**config.mk**
```make
export PLATFORM = ihp-sg13g2
export DESIGN_NAME = seg_scroll_ctrl_flat
export DESIGN_NICKNAME = d
export VERILOG_FILES = /design/src/rtl/seg_scroll_if.sv /design/src/rtl/seg_scroll_ctrl.sv /design/src/flat_wrapper.sv
export SDC_FILE = /design/constraint.sdc
export NUM_CORES = 1
export LEC_CHECK = 0
export BUFFER_PORTS_ARGS = -buffer_cell sg13g2_buf_2
export CAP_MARGIN = 20
export CORE_UTILIZATION = 40
export DETAILED_ROUTE_END_ITERATION = 16
export GPL_ROUTABILITY_DRIVEN = 0
export RECOVER_POWER = 25
export SLEW_MARGIN = 20
export SYNTH_ARGS = -nofsm -noshare
export SYNTH_HDL_FRONTEND = slang
export SYNTH_SLANG_ARGS = --single-unit
```
**constraint.sdc**
```tcl
create_clock -name clk -period 3.8 [get_ports clk]
set_input_delay 0.76 -clock clk [delete_from_list [all_inputs] [get_ports clk]]
set_output_delay 0.76 -clock clk [all_outputs]
set_load 0.005 [all_outputs]
```
**src/rtl/seg_scroll_if.sv**
```systemverilog
// Message-load / display bundle between application logic and seg_scroll_ctrl.
// The application side is the master; the scroll controller is the slave.
interface seg_scroll_if #(
    parameter int NUM_DIGITS = 4,
    parameter int MAX_LEN    = 16
);
    logic                    load;
    logic                    mode;
    logic [4:0]              msg_len;
    logic [MAX_LEN*5-1:0]    msg_data;
    logic                    pause;
    logic                    ready;
    logic                    busy;
    logic                    err;
    logic                    wrap_done;
    logic [NUM_DIGITS*5-1:0] digit_codes;

    modport master (
        output load, mode, msg_len, msg_data, pause,
        input  ready, busy, err, wrap_done, digit_codes
    );

    modport slave (
        input  load, mode, msg_len, msg_data, pause,
        output ready, busy, err, wrap_done, digit_codes
    );
endinterface

```
**src/rtl/seg_scroll_ctrl.sv**
```systemverilog
// Captures a message of 5-bit display codes and presents it on NUM_DIGITS
// seven-segment decoders, statically or as a timed right-to-left scroll.
module seg_scroll_ctrl #(
    parameter int NUM_DIGITS = 4,
    parameter int MAX_LEN    = 16,
    parameter int TICK_DIV   = 25000000
) (
    input logic         clk,
    input logic         rst,
    seg_scroll_if.slave bus
);

    localparam logic [4:0] CODE_E     = 5'd14;
    localparam logic [4:0] CODE_R     = 5'd16;
    localparam logic [4:0] CODE_BLANK = 5'd31;

    localparam logic [2:0] S_IDLE    = 3'd0;
    localparam logic [2:0] S_CAPTURE = 3'd1;
    localparam logic [2:0] S_STATIC  = 3'd2;
    localparam logic [2:0] S_SCROLL  = 3'd3;
    localparam logic [2:0] S_ERROR   = 3'd4;

    localparam int DIV_W = $clog2(TICK_DIV);
    // pos + digit index can reach almost twice the period before the wrap fix-up
    localparam int POS_W = $clog2(2 * (MAX_LEN + NUM_DIGITS));
    localparam int IDX_W = (MAX_LEN > 1) ? $clog2(MAX_LEN) : 1;

    logic [2:0]              state, state_n;
    logic [4:0]              len_q;
    logic                    mode_q;
    logic [4:0]              msg_buf [MAX_LEN];
    logic [POS_W-1:0]        pos, pos_n;
    logic [DIV_W-1:0]        div, div_n;
    logic                    ready_q, busy_q, err_q, wrap_q, wrap_n;
    logic [NUM_DIGITS*5-1:0] digits_q, digits_n;

    logic                    accept;
    logic                    len_bad;
    logic [POS_W-1:0]        per;
    logic [POS_W-1:0]        j;
    logic [4:0]              digit;

    assign accept  = bus.load && ready_q;
    assign len_bad = (len_q == 5'd0) || (32'(len_q) > MAX_LEN);
    assign per     = POS_W'(len_q) + POS_W'(NUM_DIGITS);

    always_comb begin
        // NOTE: every variable gets a default up front so no path leaves one
        // unassigned, which would otherwise infer a latch.
        state_n  = state;
        pos_n    = pos;
        div_n    = div;
        wrap_n   = 1'b0;
        digits_n = digits_q;
        j        = '0;
        digit    = CODE_BLANK;

        if (accept) begin
            state_n = S_CAPTURE;
            pos_n   = '0;
            div_n   = '0;
        end else begin
            case (state)
                S_CAPTURE: state_n = len_bad ? S_ERROR : (mode_q ? S_SCROLL : S_STATIC);
                S_SCROLL: begin
                    if (!bus.pause) begin
                        if (div == DIV_W'(TICK_DIV - 1)) begin
                            div_n = '0;
                            if (pos == per - POS_W'(1)) begin
                                pos_n  = '0;
                                wrap_n = 1'b1;
                            end else begin
                                pos_n = pos + POS_W'(1);
                            end
                        end else begin
                            div_n = div + DIV_W'(1);
                        end
                    end
                end
                default: state_n = state;
            endcase
        end

        // Static mode is the scroll window frozen at position 0.
        for (int i = 0; i < NUM_DIGITS; i++) begin
            j     = pos_n + POS_W'(i);
            digit = CODE_BLANK;
            if (j >= per)
                j = j - per;
            case (state_n)
                S_CAPTURE: digit = digits_q[(NUM_DIGITS-1-i)*5 +: 5];
                S_ERROR:   digit = (i == 0) ? CODE_E : ((i < 3) ? CODE_R : CODE_BLANK);
                S_STATIC, S_SCROLL:
                    if (j < POS_W'(len_q))
                        digit = msg_buf[j[IDX_W-1:0]];
                default:   digit = CODE_BLANK;
            endcase
            digits_n[(NUM_DIGITS-1-i)*5 +: 5] = digit;
        end
    end

    // NOTE: state uses non-blocking assignments so every register samples
    // the pre-edge values regardless of statement order.
    always_ff @(posedge clk or posedge rst) begin
        if (rst) begin
            state    <= S_IDLE;
            len_q    <= '0;
            mode_q   <= 1'b0;
            pos      <= '0;
            div      <= '0;
            ready_q  <= 1'b1;
            busy_q   <= 1'b0;
            err_q    <= 1'b0;
            wrap_q   <= 1'b0;
            digits_q <= {NUM_DIGITS{CODE_BLANK}};
            // NOTE: the buffer is small register storage, not a RAM macro, so
            // clearing it on reset is cheap and keeps its contents defined.
            for (int i = 0; i < MAX_LEN; i++)
                msg_buf[i] <= CODE_BLANK;
        end else begin
            state    <= state_n;
            pos      <= pos_n;
            div      <= div_n;
            ready_q  <= (state_n != S_CAPTURE);
            busy_q   <= (state_n == S_SCROLL);
            err_q    <= (state_n == S_ERROR);
            wrap_q   <= wrap_n;
            digits_q <= digits_n;
            if (accept) begin
                len_q  <= bus.msg_len;
                mode_q <= bus.mode;
                for (int i = 0; i < MAX_LEN; i++)
                    msg_buf[i] <= (32'(bus.msg_len) > i) ? bus.msg_data[i*5 +: 5] : CODE_BLANK;
            end
        end
    end

    assign bus.ready       = ready_q;
    assign bus.busy        = busy_q;
    assign bus.err         = err_q;
    assign bus.wrap_done   = wrap_q;
    assign bus.digit_codes = digits_q;

endmodule

```
**src/flat_wrapper.sv**
```systemverilog
// flat-port wrapper written by rule: the top's interface ports become plain ports
module seg_scroll_ctrl_flat 
#(
    parameter int NUM_DIGITS = 4,
    parameter int MAX_LEN    = 16,
    parameter int TICK_DIV   = 25000000
)
  (clk, rst, bus_load, bus_mode, bus_msg_len, bus_msg_data, bus_pause, bus_ready, bus_busy, bus_err, bus_wrap_done, bus_digit_codes);
  seg_scroll_if #(.NUM_DIGITS(NUM_DIGITS), .MAX_LEN(MAX_LEN)) bus_i ();
  input logic clk;
  input logic rst;
  input wire logic [$bits(bus_i.load)-1:0] bus_load;
  input wire logic [$bits(bus_i.mode)-1:0] bus_mode;
  input wire logic [$bits(bus_i.msg_len)-1:0] bus_msg_len;
  input wire logic [$bits(bus_i.msg_data)-1:0] bus_msg_data;
  input wire logic [$bits(bus_i.pause)-1:0] bus_pause;
  output wire logic [$bits(bus_i.ready)-1:0] bus_ready;
  output wire logic [$bits(bus_i.busy)-1:0] bus_busy;
  output wire logic [$bits(bus_i.err)-1:0] bus_err;
  output wire logic [$bits(bus_i.wrap_done)-1:0] bus_wrap_done;
  output wire logic [$bits(bus_i.digit_codes)-1:0] bus_digit_codes;
  assign bus_i.load = bus_load;
  assign bus_i.mode = bus_mode;
  assign bus_i.msg_len = bus_msg_len;
  assign bus_i.msg_data = bus_msg_data;
  assign bus_i.pause = bus_pause;
  assign bus_ready = bus_i.ready;
  assign bus_busy = bus_i.busy;
  assign bus_err = bus_i.err;
  assign bus_wrap_done = bus_i.wrap_done;
  assign bus_digit_codes = bus_i.digit_codes;
  seg_scroll_ctrl #(.NUM_DIGITS(NUM_DIGITS), .MAX_LEN(MAX_LEN), .TICK_DIV(TICK_DIV)) u_core (.clk(clk), .rst(rst), .bus(bus_i));
endmodule
```
Yosys cells after proc, flatten, opt, wreduce, memory -nomap -nowiden
Index checks and enable logic that the tools add are counted.

operators by class
  reduce and logical (&&, ||, !) cells = 6
  bitwise logic cells = 4
  $add $sub $neg = 11
  muxes and demuxes = 58
  equal/unequal tests = 10
  order comparisons = 29

operators with widths
  operator                                                                          count
  5-bit two-way mux                                                                 28
  25-bit two-way mux                                                                4
  5-bit binary-select mux with 4-bit select                                         4
  6-bit two-way mux                                                                 9
  5-bit case mux with 3 select lines                                                3
  5-bit by 4-bit greater-than comparator with 1-bit output (second input constant)  8
  25-bit by 1-bit adder with 25-bit output (second input constant)                  1
  25-bit == test (second input constant)                                            1
  6-bit >= comparator                                                               4
  6-bit by 5-bit < comparator with 1-bit output                                     4
  6-bit subtractor                                                                  4
  5-bit >= comparator (second input constant)                                       4
  5-bit by 3-bit greater-than comparator with 1-bit output (second input constant)  4
  4-bit NOT with 5-bit output                                                       4
  6-bit by 1-bit adder with 6-bit output (second input constant)                    2
  6-bit by 2-bit adder with 6-bit output (second input constant)                    2
  5-bit by 1-bit greater-than comparator with 1-bit output (second input constant)  2
  5-bit by 2-bit greater-than comparator with 1-bit output (second input constant)  2
  5-bit case mux with 2 select lines                                                1
  3-bit by 2-bit == test with 1-bit output (second input constant)                  3
  3-bit two-way mux                                                                 3
  5-bit by 3-bit adder with 6-bit output (second input constant)                    1
  3-bit by 1-bit == test with 1-bit output (second input constant)                  2
  6-bit == test                                                                     1
  other kinds (12)                                                                  17

word-level totals
  word-level logic and storage cells = 144
  output and inout port bits = 24
  bits in registers = 144
  input port bits = 90

Depth between registers and ports, before layout
Gate-level depths: netlist of the first run.

  depth in word-level cells = 17
  depth in mapped cells = 27
  gate-level depth less buffers = 18

Least setup slack after synthesis of the first run
Ideal clock, no wire load.

  path kind = input to register
  start = input port bus_pause
  end = register u_core.digits_q[0], in the netlist u_core.bus.digit_codes[0]
  arrival time = 3.393 ns
  library setup time = 0.121 ns
  buffers on the path = 5
  stages = 22
  required time = 3.679 ns
  setup slack = 0.285 ns
  cell sequence = nand2b_1 -> nor3_2 -> nand4_1 -> buf_4 -> or4_1 -> buf_4 -> nand3_1 -> buf_8 -> inv_8 -> nand3_1 -> a22oi_1 -> nor2_2 -> nand2_2 -> a221oi_1 -> buf_4 -> mux2_1 -> xnor2_1 -> buf_8 -> mux4_1 -> mux4_1 -> inv_1 -> o21ai_1

between the ends
  word-level cells in the longest chain between the ends = 12
  elaborated cells on any way between the ends = 14
  those cells by class = 2 x add/sub; 2 x order compare; 9 x mux; 1 x bitwise

RTL lines
  element                                                         RTL line                                      text
  from (decl)                                                     flat_wrapper.sv:16                            input wire logic [$bits(bus_i.pause)-1:0] bus_pause;
  6-bit two-way mux (*)                                           seg_scroll_ctrl.sv:66                         if (!bus.pause) begin
  6-bit two-way mux (*)                                           seg_scroll_ctrl.sv:63                         case (state)
  6-bit two-way mux (*)                                           seg_scroll_ctrl.sv:58                         if (accept) begin
  named net u_core.pos_n[3]                                       seg_scroll_ctrl.sv:32                         logic [POS_W-1:0] pos, pos_n;
  6-bit by 2-bit adder with 6-bit output (*)                      seg_scroll_ctrl.sv:86                         j = pos_n + POS_W'(i);
  6-bit subtractor / 6-bit >= comparator (equally long branches)  seg_scroll_ctrl.sv:89, seg_scroll_ctrl.sv:88
  6-bit two-way mux (*)                                           seg_scroll_ctrl.sv:88                         if (j >= per)
  4-bit NOT with 5-bit output (implied by the code)               seg_scroll_ctrl.sv:95                         digit = msg_buf[j[IDX_W-1:0]];
  5-bit binary-select mux with 4-bit select                       seg_scroll_ctrl.sv:95
  5-bit two-way mux (implied by the code) (2 in a row)            seg_scroll_ctrl.sv:95
  5-bit two-way mux (*)                                           seg_scroll_ctrl.sv:94                         if (j < POS_W'(len_q))
  5-bit case mux with 2 select lines (*)                          seg_scroll_ctrl.sv:90                         case (state_n)
  to (signal assigned)                                            seg_scroll_ctrl.sv:115                        digits_q <= {NUM_DIGITS{CODE_BLANK}};
  to (signal assigned)                                            seg_scroll_ctrl.sv:128                        digits_q <= digits_n;
  to (decl)                                                       seg_scroll_ctrl.sv:35                         logic [NUM_DIGITS*5-1:0] digits_q, digits_n;

Mark *: on every way through the listed nets, which the timed path passes. The rest lies on a longest branch. The select of a mux whose other input is x is not followed.
A chain may end at the register's enable or synchronous reset.

Final worst setup path of the first run
  start = input port bus_pause
  end = register u_core.digits_q[10], in the netlist u_core.bus.digit_codes[10]

between the ends
  word-level cells in the longest chain between the ends = 12
  elaborated cells on any way between the ends = 14
  those cells by class = 2 x add/sub; 2 x order compare; 9 x mux; 1 x bitwise

RTL lines
  element                                                         RTL line
  6-bit two-way mux (*)                                           seg_scroll_ctrl.sv:66
  6-bit two-way mux (*)                                           seg_scroll_ctrl.sv:63
  6-bit two-way mux (*)                                           seg_scroll_ctrl.sv:58
  6-bit by 1-bit adder with 6-bit output (*)                      seg_scroll_ctrl.sv:86
  6-bit subtractor / 6-bit >= comparator (equally long branches)  seg_scroll_ctrl.sv:89, seg_scroll_ctrl.sv:88
  6-bit two-way mux (*)                                           seg_scroll_ctrl.sv:88
  4-bit NOT with 5-bit output (implied by the code)               seg_scroll_ctrl.sv:95
  5-bit binary-select mux with 4-bit select                       seg_scroll_ctrl.sv:95
  5-bit two-way mux (implied by the code) (2 in a row)            seg_scroll_ctrl.sv:95
  5-bit two-way mux (*)                                           seg_scroll_ctrl.sv:94
  5-bit case mux with 3 select lines (*)                          seg_scroll_ctrl.sv:90

Every way passes the cells marked *; elsewhere a longest branch is shown, timed or not. The select of a mux whose other input is x is not followed.

==> results of run 1 <==
-- Yosys cell counts (29+ instances only) --
cell        n
mux2_1     66
a21oi_1    82
xnor2_1    46
nand2b_1   33
nand3_1    43
nor3_1     41
mux4_1     70
dfrbpq_1  144
buf_1      75
and2_1     29
inv_1      65
nor2_1     95
nand2_1   160
o21ai_1   185
-- timing repair --
action,in CTS,in global routing
setup buffers,0,8
endpoints found under the setup margin,0,5
gates resized for setup,0,5
-- through the flow --
stage               cell area, um2  TNS (ns)  util [%]
floorplan                    21400         0         -
global placement             23100         0      44.2
detailed placement           23100    -0.449      44.2
CTS                          24700         0      47.2
global route                 24700   -0.0128      47.4
finish                       24700         0      47.4
-- logic make-up after synthesis --
family / share of synthesized area [%]
AND/OR/NAND/NOR: 20.8
AO/OA/AOI/OAI: 15.4
buffers and inverters: 8.88
flip-flops: 33.0
multiplexers: 18.1
XOR/XNOR: 3.81
-- metal layers --
layer,up-vias,part of all wire (%),wire length [um],global-route usage (%)
Metal1,5642,-,-,-
Metal2,5542,53,28500,25.8
Metal3,448,42,22700,15.0
Metal4,8,5.4,2910,0.322
Metal5,-,0.050,27,0
-- area by class of cell --
class                      instances  share of cell area [%]
multi-input combinational       1035                    50.2
sequential                       144                    28.5
timing repair buffer             343                    13.1
clock buffer                      49                    6.08
inverter                          73                    1.77
clock inverter                    16                   0.352
-- critical path, cell delays in order --
cell      delay [ns]
buf_2           0.06
nand2b_1        0.11
nor3_2          0.15
nand4_1         0.21
buf_1           0.12
or4_1           0.28
buf_2           0.15
nand2_1         0.11
nor2_2          0.07
buf_1           0.13
nor4_2          0.12
buf_1           0.13
o21ai_1         0.07
a21oi_1         0.11
nor2_1          0.08
o21ai_1         0.16
xnor2_1         0.19
buf_8           0.13
buf_2           0.13
nand2b_1        0.10
a22oi_1         0.08
mux2_1          0.15
a221oi_1        0.16
o21ai_1         0.09
-- path summary, 6_finish.rpt --
check | slack, ns | endpoint | startpoint | cells past startpoint
worst max-delay path | 0.20 | u_core.bus.digit_codes[10] | bus_pause | 24
worst min-delay path | 0.28 | u_core.bus.digit_codes[2] | u_core.bus.digit_codes[2] | 2
worst max register to register | 0.26 | u_core.bus.digit_codes[8] | u_core.len_q[3] | 22
worst min register to register | 0.28 | u_core.bus.digit_codes[2] | u_core.bus.digit_codes[2] | 2
max in group asynchronous | 2.13 | u_core.msg_buf[7] | rst | 6
min in group asynchronous | 0.92 | u_core.msg_buf[37] | rst | 3
-- state kept, by name (all words and copies together) (netlist names), 3 cells and up --
signal / count
u_core.pos: 6
u_core.state: 3
u_core.div: 25
u_core.msg_buf: 80
u_core.len_q: 5
u_core.bus.digit_codes: 20
-- power by group --
group,internal [mW],switching (mW)
clock,1.26,0.577
sequential,2.34,0.175
combinational,0.471,0.532
total,4.07,1.28
==> run summary, run 1 <==
CTS Buf Count = 49
Die Wd = 266 um
Relative slew slack = 77.3%
GRT Residual Overflow = 0
IO Port Bufs = 113
Crit. End Element = register
Area leader, netlist = dfrbpq_1
Drt first pass iters = 5
Total power = 5.36 mW
Register area share after synthesis = 33.0%
CORE AREA = 52,300 um2
Clock Skew = 0.00867 ns
Post-detail-place hpwl = 44.2 mm
Post-DR vias/cell = 7.01
P_leak = 1870 nW
Clock root buffer = buf_8
Number of synthesized register bits = 144
Max Clock Freq = 277 MHz
Tap cell count = 0
Peak supply drop = 2460 uV
Area of the mapped netlist = 21,400 um2
Synth top area share = 33.0%
Syn Area/Cell = 15.4 um2
Worst Setup Start Kind = input pin
Die Area = 70,800 um2
Hold_ws = 0.278 ns
CTS tree = built
Area contributors post-synth = dfrbpq_1, mux4_1, o21ai_1
Outcome = finished, violations left
Antenna-violating nets left = 0
Starting density of the core = 40.9%
Final Worst Setup Slack = 0.196 ns
First-pass GRT wire length = 82.6 mm
DR DRC count = 0
Overall Global Routing Usage = 10.0%
Initial antenna violation count = 0
Synth Warn # = 1
Area of the multi-input gates = 12,400 um2
CTS clock-pin slew for the worst setup and hold paths = 0.03 ns
# diodes = 0
Max-slew violations = 0
Synth Net Count = 1,481
Number of I/O pins = 114
Most common cell after layout, fill and taps aside = o21ai_1
Final wirelength = 54.2 mm
Data required, critical path = 4.05 ns
Clock Sinks = 144
Layout filler cell count = 3,112
Vias = 11,640
Pre-CTS setup slack = -0.0979 ns
Sequential cell area = 7060 um2
Gate Count Post-Synth = 1,391
Crit Path Max Fanout = 8
CTS H-tree lvls = 5
Worst skew pair latency = 0.37 ns
Number of global-route vias before repair = 11,380
Max-cap violations = 0
Area delta synth->final = 15.9%
Nets = 1,736
Placed Cells = 1,587
Distinct cells, synth = 40
Clock period minus worst slack = 3.60 ns
Setup Viol. Count Final = 0
Worst-Margin Slew = 0.570 ns
Row cnt = 60
Layout cell share with drive strength beyond 1 = 15.2%
Final period utilization = 94.8%
Most frequent cells in the layout = o21ai_1, buf_1, nand2_1
Power Dens Cells = 216 nW/um2
Ys flop type = dfrbpq_1
Worst Hold Class = reg2reg
Pin count of the biggest net entering global routing = 17
Routed len/inst = 32.6 um
Clk buf depth = 3
Final Instance Count excl. Fillers = 1,660
Starting DRT DRC Count = 884
Max-fanout violation count = 1
Worst Path Arrival = 3.85 ns
Post-cts hold buffer count = 0
Die extent in y = 266 um
Final hold vios = 0
Crit path kind = in2reg
Failing checks = fanout limit
No activity file was read; power rests on OpenSTA's default activity.
==> run 2: changes to the inputs <==
--- a/config.mk
+++ b/config.mk
@@ -7,9 +7,12 @@
 export LEC_CHECK = 0
 export BUFFER_PORTS_ARGS = -buffer_cell sg13g2_buf_2
 export CAP_MARGIN = 20
+export CELL_PAD_IN_SITES_DETAIL_PLACEMENT = 1
+export CELL_PAD_IN_SITES_GLOBAL_PLACEMENT = 1
 export CORE_UTILIZATION = 40
 export DETAILED_ROUTE_END_ITERATION = 16
 export GPL_ROUTABILITY_DRIVEN = 0
+export PLACE_DENSITY_LB_ADDON = 0.1
 export RECOVER_POWER = 25
 export SLEW_MARGIN = 20
 export SYNTH_ARGS = -nofsm -noshare
==> run 2 against run 1 <==
Effect of this change:
- the flow still finishes with violations (fanout limit)
- sequential cell count did not move
- clock power grew 3%
- first-iteration DRC count is 23% lower
- total power rose by 2.1%
- clock skew grew 0.0096 ns
- sequential share of layout area down 0.77 points
- maximum frequency fell by 0.94%
- combinational power rose by 5%
- clock-buffer cell count stayed put
- register-to-register slack barely moved
- cell count increased by 4.5%
- critical endpoint is now u_core.bus.digit_codes[19]
==> run summary, run 2 (synthesis results as in run 1) <==
Area delta synth->final = 19.2%
Layout cell share with drive strength beyond 1 = 15.7%
Worst Hold Class = reg2reg
Drt first pass iters = 5
CP peak stage delay = 0.27 ns
Max-cap violations = 0
Failing checks = fanout limit
Post-DR vias/cell = 6.76
Max Clock Freq = 275 MHz
DR DRC count = 0
CP cell instances = buf_2, nand2b_1, nor3_2, buf_1, nand4_1, buf_8, or4_1, buf_1, nand3_1, buf_2, a221oi_1, o21ai_1, a21oi_1, a22oi_1, buf_1, nor2_1, xnor2_1, buf_8, buf_8, mux4_1, mux2_1, mux2_1, a221oi_1, inv_1
Starting DRT DRC Count = 681
# diodes = 0
Die Wd = 266 um
Clk buf depth = 3
Max stage delay cell, worst path = or4_1
P_leak = 1670 nW
Max-fanout violation count = 1
Routed len/inst = 35.9 um
GRT Residual Overflow = 0
CTS H-tree lvls = 5
Final wirelength = 62.2 mm
Power Dens Cells = 215 nW/um2
Most frequent cells in the layout = buf_1, o21ai_1, nand2_1
Max-slew violations = 0
IO Port Bufs = 113
Nets = 1,811
CTS tree = built
Final period utilization = 95.7%
Hold_ws = 0.289 ns
Setup Viol. Count Final = 0
Antenna-violating nets left = 0
Data required, critical path = 4.05 ns
Pre-CTS setup slack = -0.262 ns
Number of I/O pins = 114
Die extent in y = 266 um
Final hold vios = 0
Clock Skew = 0.0183 ns
Clock root buffer = buf_8
Relative slew slack = 74.5%
Vias = 11,735
Crit. End Element = register
Clock Sinks = 144
Worst-Margin Slew = 0.639 ns
Peak supply drop = 7180 uV
Final Cell Area = 25,400 um2
Hold path start = u_core.bus.digit_codes[9]
Largest register FFs = 80
Starting density of the core = 40.9%
Post-cts hold buffer count = 0
Crit path kind = in2reg
Placed Cells = 1,652
Sequential cell area = 7060 um2
Outcome = finished, violations left
Final Instance Count excl. Fillers = 1,735
Final Worst Setup Slack = 0.162 ns
Worst skew pair latency = 0.38 ns
Placed Area = 23,600 um2
Most common cell after layout, fill and taps aside = buf_1
Clock period minus worst slack = 3.64 ns
Number of global-route vias before repair = 12,540
Initial antenna violation count = 0
Post-detail-place hpwl = 49.3 mm
Crit. Startpoint = bus_pause
Total power = 5.47 mW
Reg-to-Reg Start = u_core.pos[0]
Area of the multi-input gates = 12,400 um2
Reg with most FFs = u_core.msg_buf
Worst Setup Start Kind = input pin
Worst Path Arrival = 3.89 ns
Layout filler cell count = 3,619
First-pass GRT wire length = 92.3 mm
CTS Buf Count = 49
Row cnt = 60
Tap cell count = 0
Die Area = 70,800 um2
CORE AREA = 52,300 um2
CTS clock-pin slew for the worst setup and hold paths = 0.03 ns
Pin count of the biggest net entering global routing = 17
Overall Global Routing Usage = 11.5%
Crit Path Max Fanout = 8
==> run 2: cell types whose count changed in the layout (fill, tap and decap cells not counted), moves of 2 or more <==
cell / change
nor2b_1: -2
dfrbpq_2: +2
buf_8: +4
nor2b_2: +2
dfrbpq_1: -2
buf_4: +4
buf_2: +5
buf_1: +61
==> run 2: metrics by stage <==
step	utilization [%]	setup TNS, ns
2_1_floorplan	-	0
3_3_place_gp	45.3	-1.66
3_5_place_dp	45.3	-2.90
4_1_cts	48.3	0
5_1_grt	48.7	-0.0830
6_report	48.7	0
==> run 2: worst max-delay path: cells and delay by family <==
| kind | cells | cell delay (ns) |
|---|---|---|
| AO/OA/AOI/OAI | 5 | 0.67 |
| buffers and inverters | 9 | 0.99 |
| AND/OR/NAND/NOR | 6 | 0.82 |
| multiplexers | 3 | 0.48 |
| XOR/XNOR | 1 | 0.14 |
==> run 2: cell type report <==
class                           instances  area share (%)
Clock buffer                           49            5.91
Clock inverter                         16           0.342
Multi-Input combinational cell       1035            48.8
Sequential cell                       144            27.7
Inverter                               73            1.72
Timing Repair Buffer                  418            15.5
==> run 2: layer usage <==
| metal | global-route usage (%) | routed length [um] | up-vias |
|---|---|---|---|
| Metal5 | 0.143 | 232 | - |
| Metal4 | 0.128 | 1340 | 13 |
| Metal2 | 24.8 | 28900 | 5700 |
| Metal1 | - | - | 5782 |
| Metal3 | 21.1 | 31800 | 240 |
==> run 2: what timing repair did <==
action                                  CTS  global route
endpoints found under the setup margin    0            14
setup buffers                             0            18
resized for setup                         0            12
==> run 2: path summary, 6_finish.rpt <==
| kind | slack (ns) | cells after the start | end |
|---|---|---|---|
| worst max-delay path | 0.16 | 24 | u_core.bus.digit_codes[19] |
| max in group asynchronous | 2.21 | 5 | u_core.div[21] |
| worst min register to register | 0.29 | 2 | u_core.bus.digit_codes[9] |
| min in group asynchronous | 0.82 | 2 | u_core.msg_buf[42] |
| worst min-delay path | 0.29 | 2 | u_core.bus.digit_codes[9] |
| worst max register to register | 0.25 | 22 | u_core.bus.digit_codes[0] |
==> run 2: where the power goes <==
group	internal (mW)	total, mW	switching [mW]
sequential	2.34	2.52	0.183
combinational	0.492	1.05	0.558
clock	1.26	1.89	0.631
total	4.09	5.47	1.37
==> run 3: changes to the inputs <==
--- a/config.mk
+++ b/config.mk
@@ -14,6 +14,7 @@
 export GPL_ROUTABILITY_DRIVEN = 0
 export PLACE_DENSITY_LB_ADDON = 0.1
 export RECOVER_POWER = 25
+export SETUP_SLACK_MARGIN = 0.2
 export SLEW_MARGIN = 20
 export SYNTH_ARGS = -nofsm -noshare
 export SYNTH_HDL_FRONTEND = slang
==> run 3 against run 2 <==
Effect of this change:
- the run still ends with fanout limit unresolved
- sequential share of layout area fell by 0.66 points
- sequential cell count did not move
- design area rose by 2.5%
- die area did not move
- utilization rose by 1.2 points
- maximum frequency rose by 2.7%
- via count rose by 0.75%
- worst hold slack got worse by 0.0035 ns
==> run summary, run 3 (synthesis results as in run 1) <==
Outcome = finished, violations left
Failing checks = fanout limit
Reg with most FFs = u_core.msg_buf
Number of global-route vias before repair = 12,567
Post-cts hold buffer count = 0
Die Wd = 266 um
Clock Skew = 0.0158 ns
Post-detail-place hpwl = 49.3 mm
P_leak = 1640 nW
Final Instance Count excl. Fillers = 1,765
Starting density of the core = 40.9%
Pin count of the biggest net entering global routing = 17
Power Dens Cells = 211 nW/um2
Layout filler cell count = 3,593
Placed Area = 23,600 um2
Peak supply drop = 7190 uV
Die Area = 70,800 um2
Antenna-violating nets left = 0
Layout cell share with drive strength beyond 1 = 18.2%
P_int = 4.12 mW
Crit path kind = in2reg
Initial antenna violation count = 0
Worst Hold Class = reg2reg
Final setup TNS = 0 ns
Relative slew slack = 73.0%
RSZ-0062 raised after global routing = true
Worst Setup Start Kind = input pin
Most frequent cells in the layout = buf_1, o21ai_1, buf_2
CTS clock-pin slew for the worst setup and hold paths = 0.03 ns
DR DRC count = 0
Die extent in y = 266 um
Final hold vios = 0
Max-cap violations = 0
Register-to-register setup slack = 0.39 ns
Nets = 1,841
Tap cell count = 0
Final wirelength = 62.8 mm
Routed len/inst = 35.6 um
Row cnt = 60
Final Worst Setup Slack = 0.256 ns
Area delta synth->final = 22.2%
Post-DR vias/cell = 6.70
CTS H-tree lvls = 5
Drt first pass iters = 5
Setup Viol. Count Final = 0
Worst skew pair latency = 0.38 ns
Crit. End Element = register
Final period utilization = 93.3%
Clk pwr share = 34.4%
Overall Global Routing Usage = 11.5%
Data required, critical path = 4.03 ns
Combinational share of power = 19.7%
CTS Buf Count = 49
Pre-CTS setup slack = -0.262 ns
Starting DRT DRC Count = 634
Largest register FFs = 80
Sw Ratio = 25.2%
Hold_ws = 0.285 ns
Worst Path Arrival = 3.78 ns
Clock Sinks = 144
First-pass GRT wire length = 92.4 mm
Crit Path Max Fanout = 8
Clk buf depth = 3
Clock root buffer = buf_8
Fin util = 49.9%
IO Port Bufs = 113
Number of I/O pins = 114
Worst-Margin Slew = 0.678 ns
Vias = 11,823
Placed Cells = 1,652
CTS tree = built
Total power = 5.50 mW
NetSw = 1.38 mW
Sequential power share = 45.9%
Max Clock Freq = 282 MHz
Most common cell after layout, fill and taps aside = buf_1
# diodes = 0
CORE AREA = 52,300 um2
Max-slew violations = 0
Clock period minus worst slack = 3.54 ns
GRT Residual Overflow = 0
Final Cell Area = 26,100 um2
Max-fanout violation count = 1
## run 3: cell count changes in the layout (fill, tap and decap cells not counted), sizes merged
cell | before | now
buf | 467 | 497
## run 3: power groups by stage
stage	logic (mW)	clock network, mW	registers, mW
after global routing	1.19	1.98	2.55
after CTS	1.04	1.90	2.52
final	1.08	1.90	2.52
after floorplan	0.687	0	2.45
after global placement	1.01	0	2.53
after detailed placement	1.03	0	2.53
## run 3: path summary, 6_finish.rpt
check	from	to	depth (start not counted)
max in group asynchronous	rst	u_core.div[21]	5
worst min-delay path	u_core.bus.digit_codes[9]	u_core.bus.digit_codes[9]	2
worst min register to register	u_core.bus.digit_codes[9]	u_core.bus.digit_codes[9]	2
worst max register to register	u_core.len_q[0]	u_core.bus.digit_codes[7]	21
worst max-delay path	bus_pause	u_core.bus.digit_codes[7]	24
min in group asynchronous	rst	u_core.msg_buf[42]	2
## run 3: worst max-delay path, stage by stage
cell,delay (ns)
buf_16,0.06
nand2b_1,0.12
nor3_2,0.12
buf_1,0.10
nand4_1,0.15
buf_8,0.13
or4_1,0.27
buf_2,0.12
nand4_1,0.08
buf_1,0.09
nor2_1,0.04
a22oi_1,0.12
nand4_1,0.19
a221oi_1,0.28
buf_8,0.15
buf_8,0.08
a21oi_1,0.05
nand2b_1,0.12
buf_8,0.10
buf_8,0.09
mux4_1,0.22
mux4_1,0.20
inv_1,0.05
o21ai_1,0.09
## run 3: cell type report
class | instances | area [um2] | share of cell area, %
inverter | 73 | 443 | 1.70
timing repair buffer | 448 | 4440 | 17.0
sequential | 144 | 7070 | 27.1
clock inverter | 16 | 87.1 | 0.334
clock buffer | 49 | 1500 | 5.77
multi-input combinational | 1035 | 12500 | 48.1
## run 3: what timing repair did
action                     in CTS  in global routing
setup endpoints to repair       7                 20
pin swaps                       1                 48
setup buffers                   4                 44
gates resized for setup         1                 75
## run 3: metal layers
metal | global-route usage, % | wire length (um) | vias up
Metal1 | - | - | 5849
Metal2 | 24.8 | 29400 | 5749
Metal3 | 21.1 | 31700 | 212
Metal4 | 0.128 | 1470 | 13
Metal5 | 0.143 | 300 | -
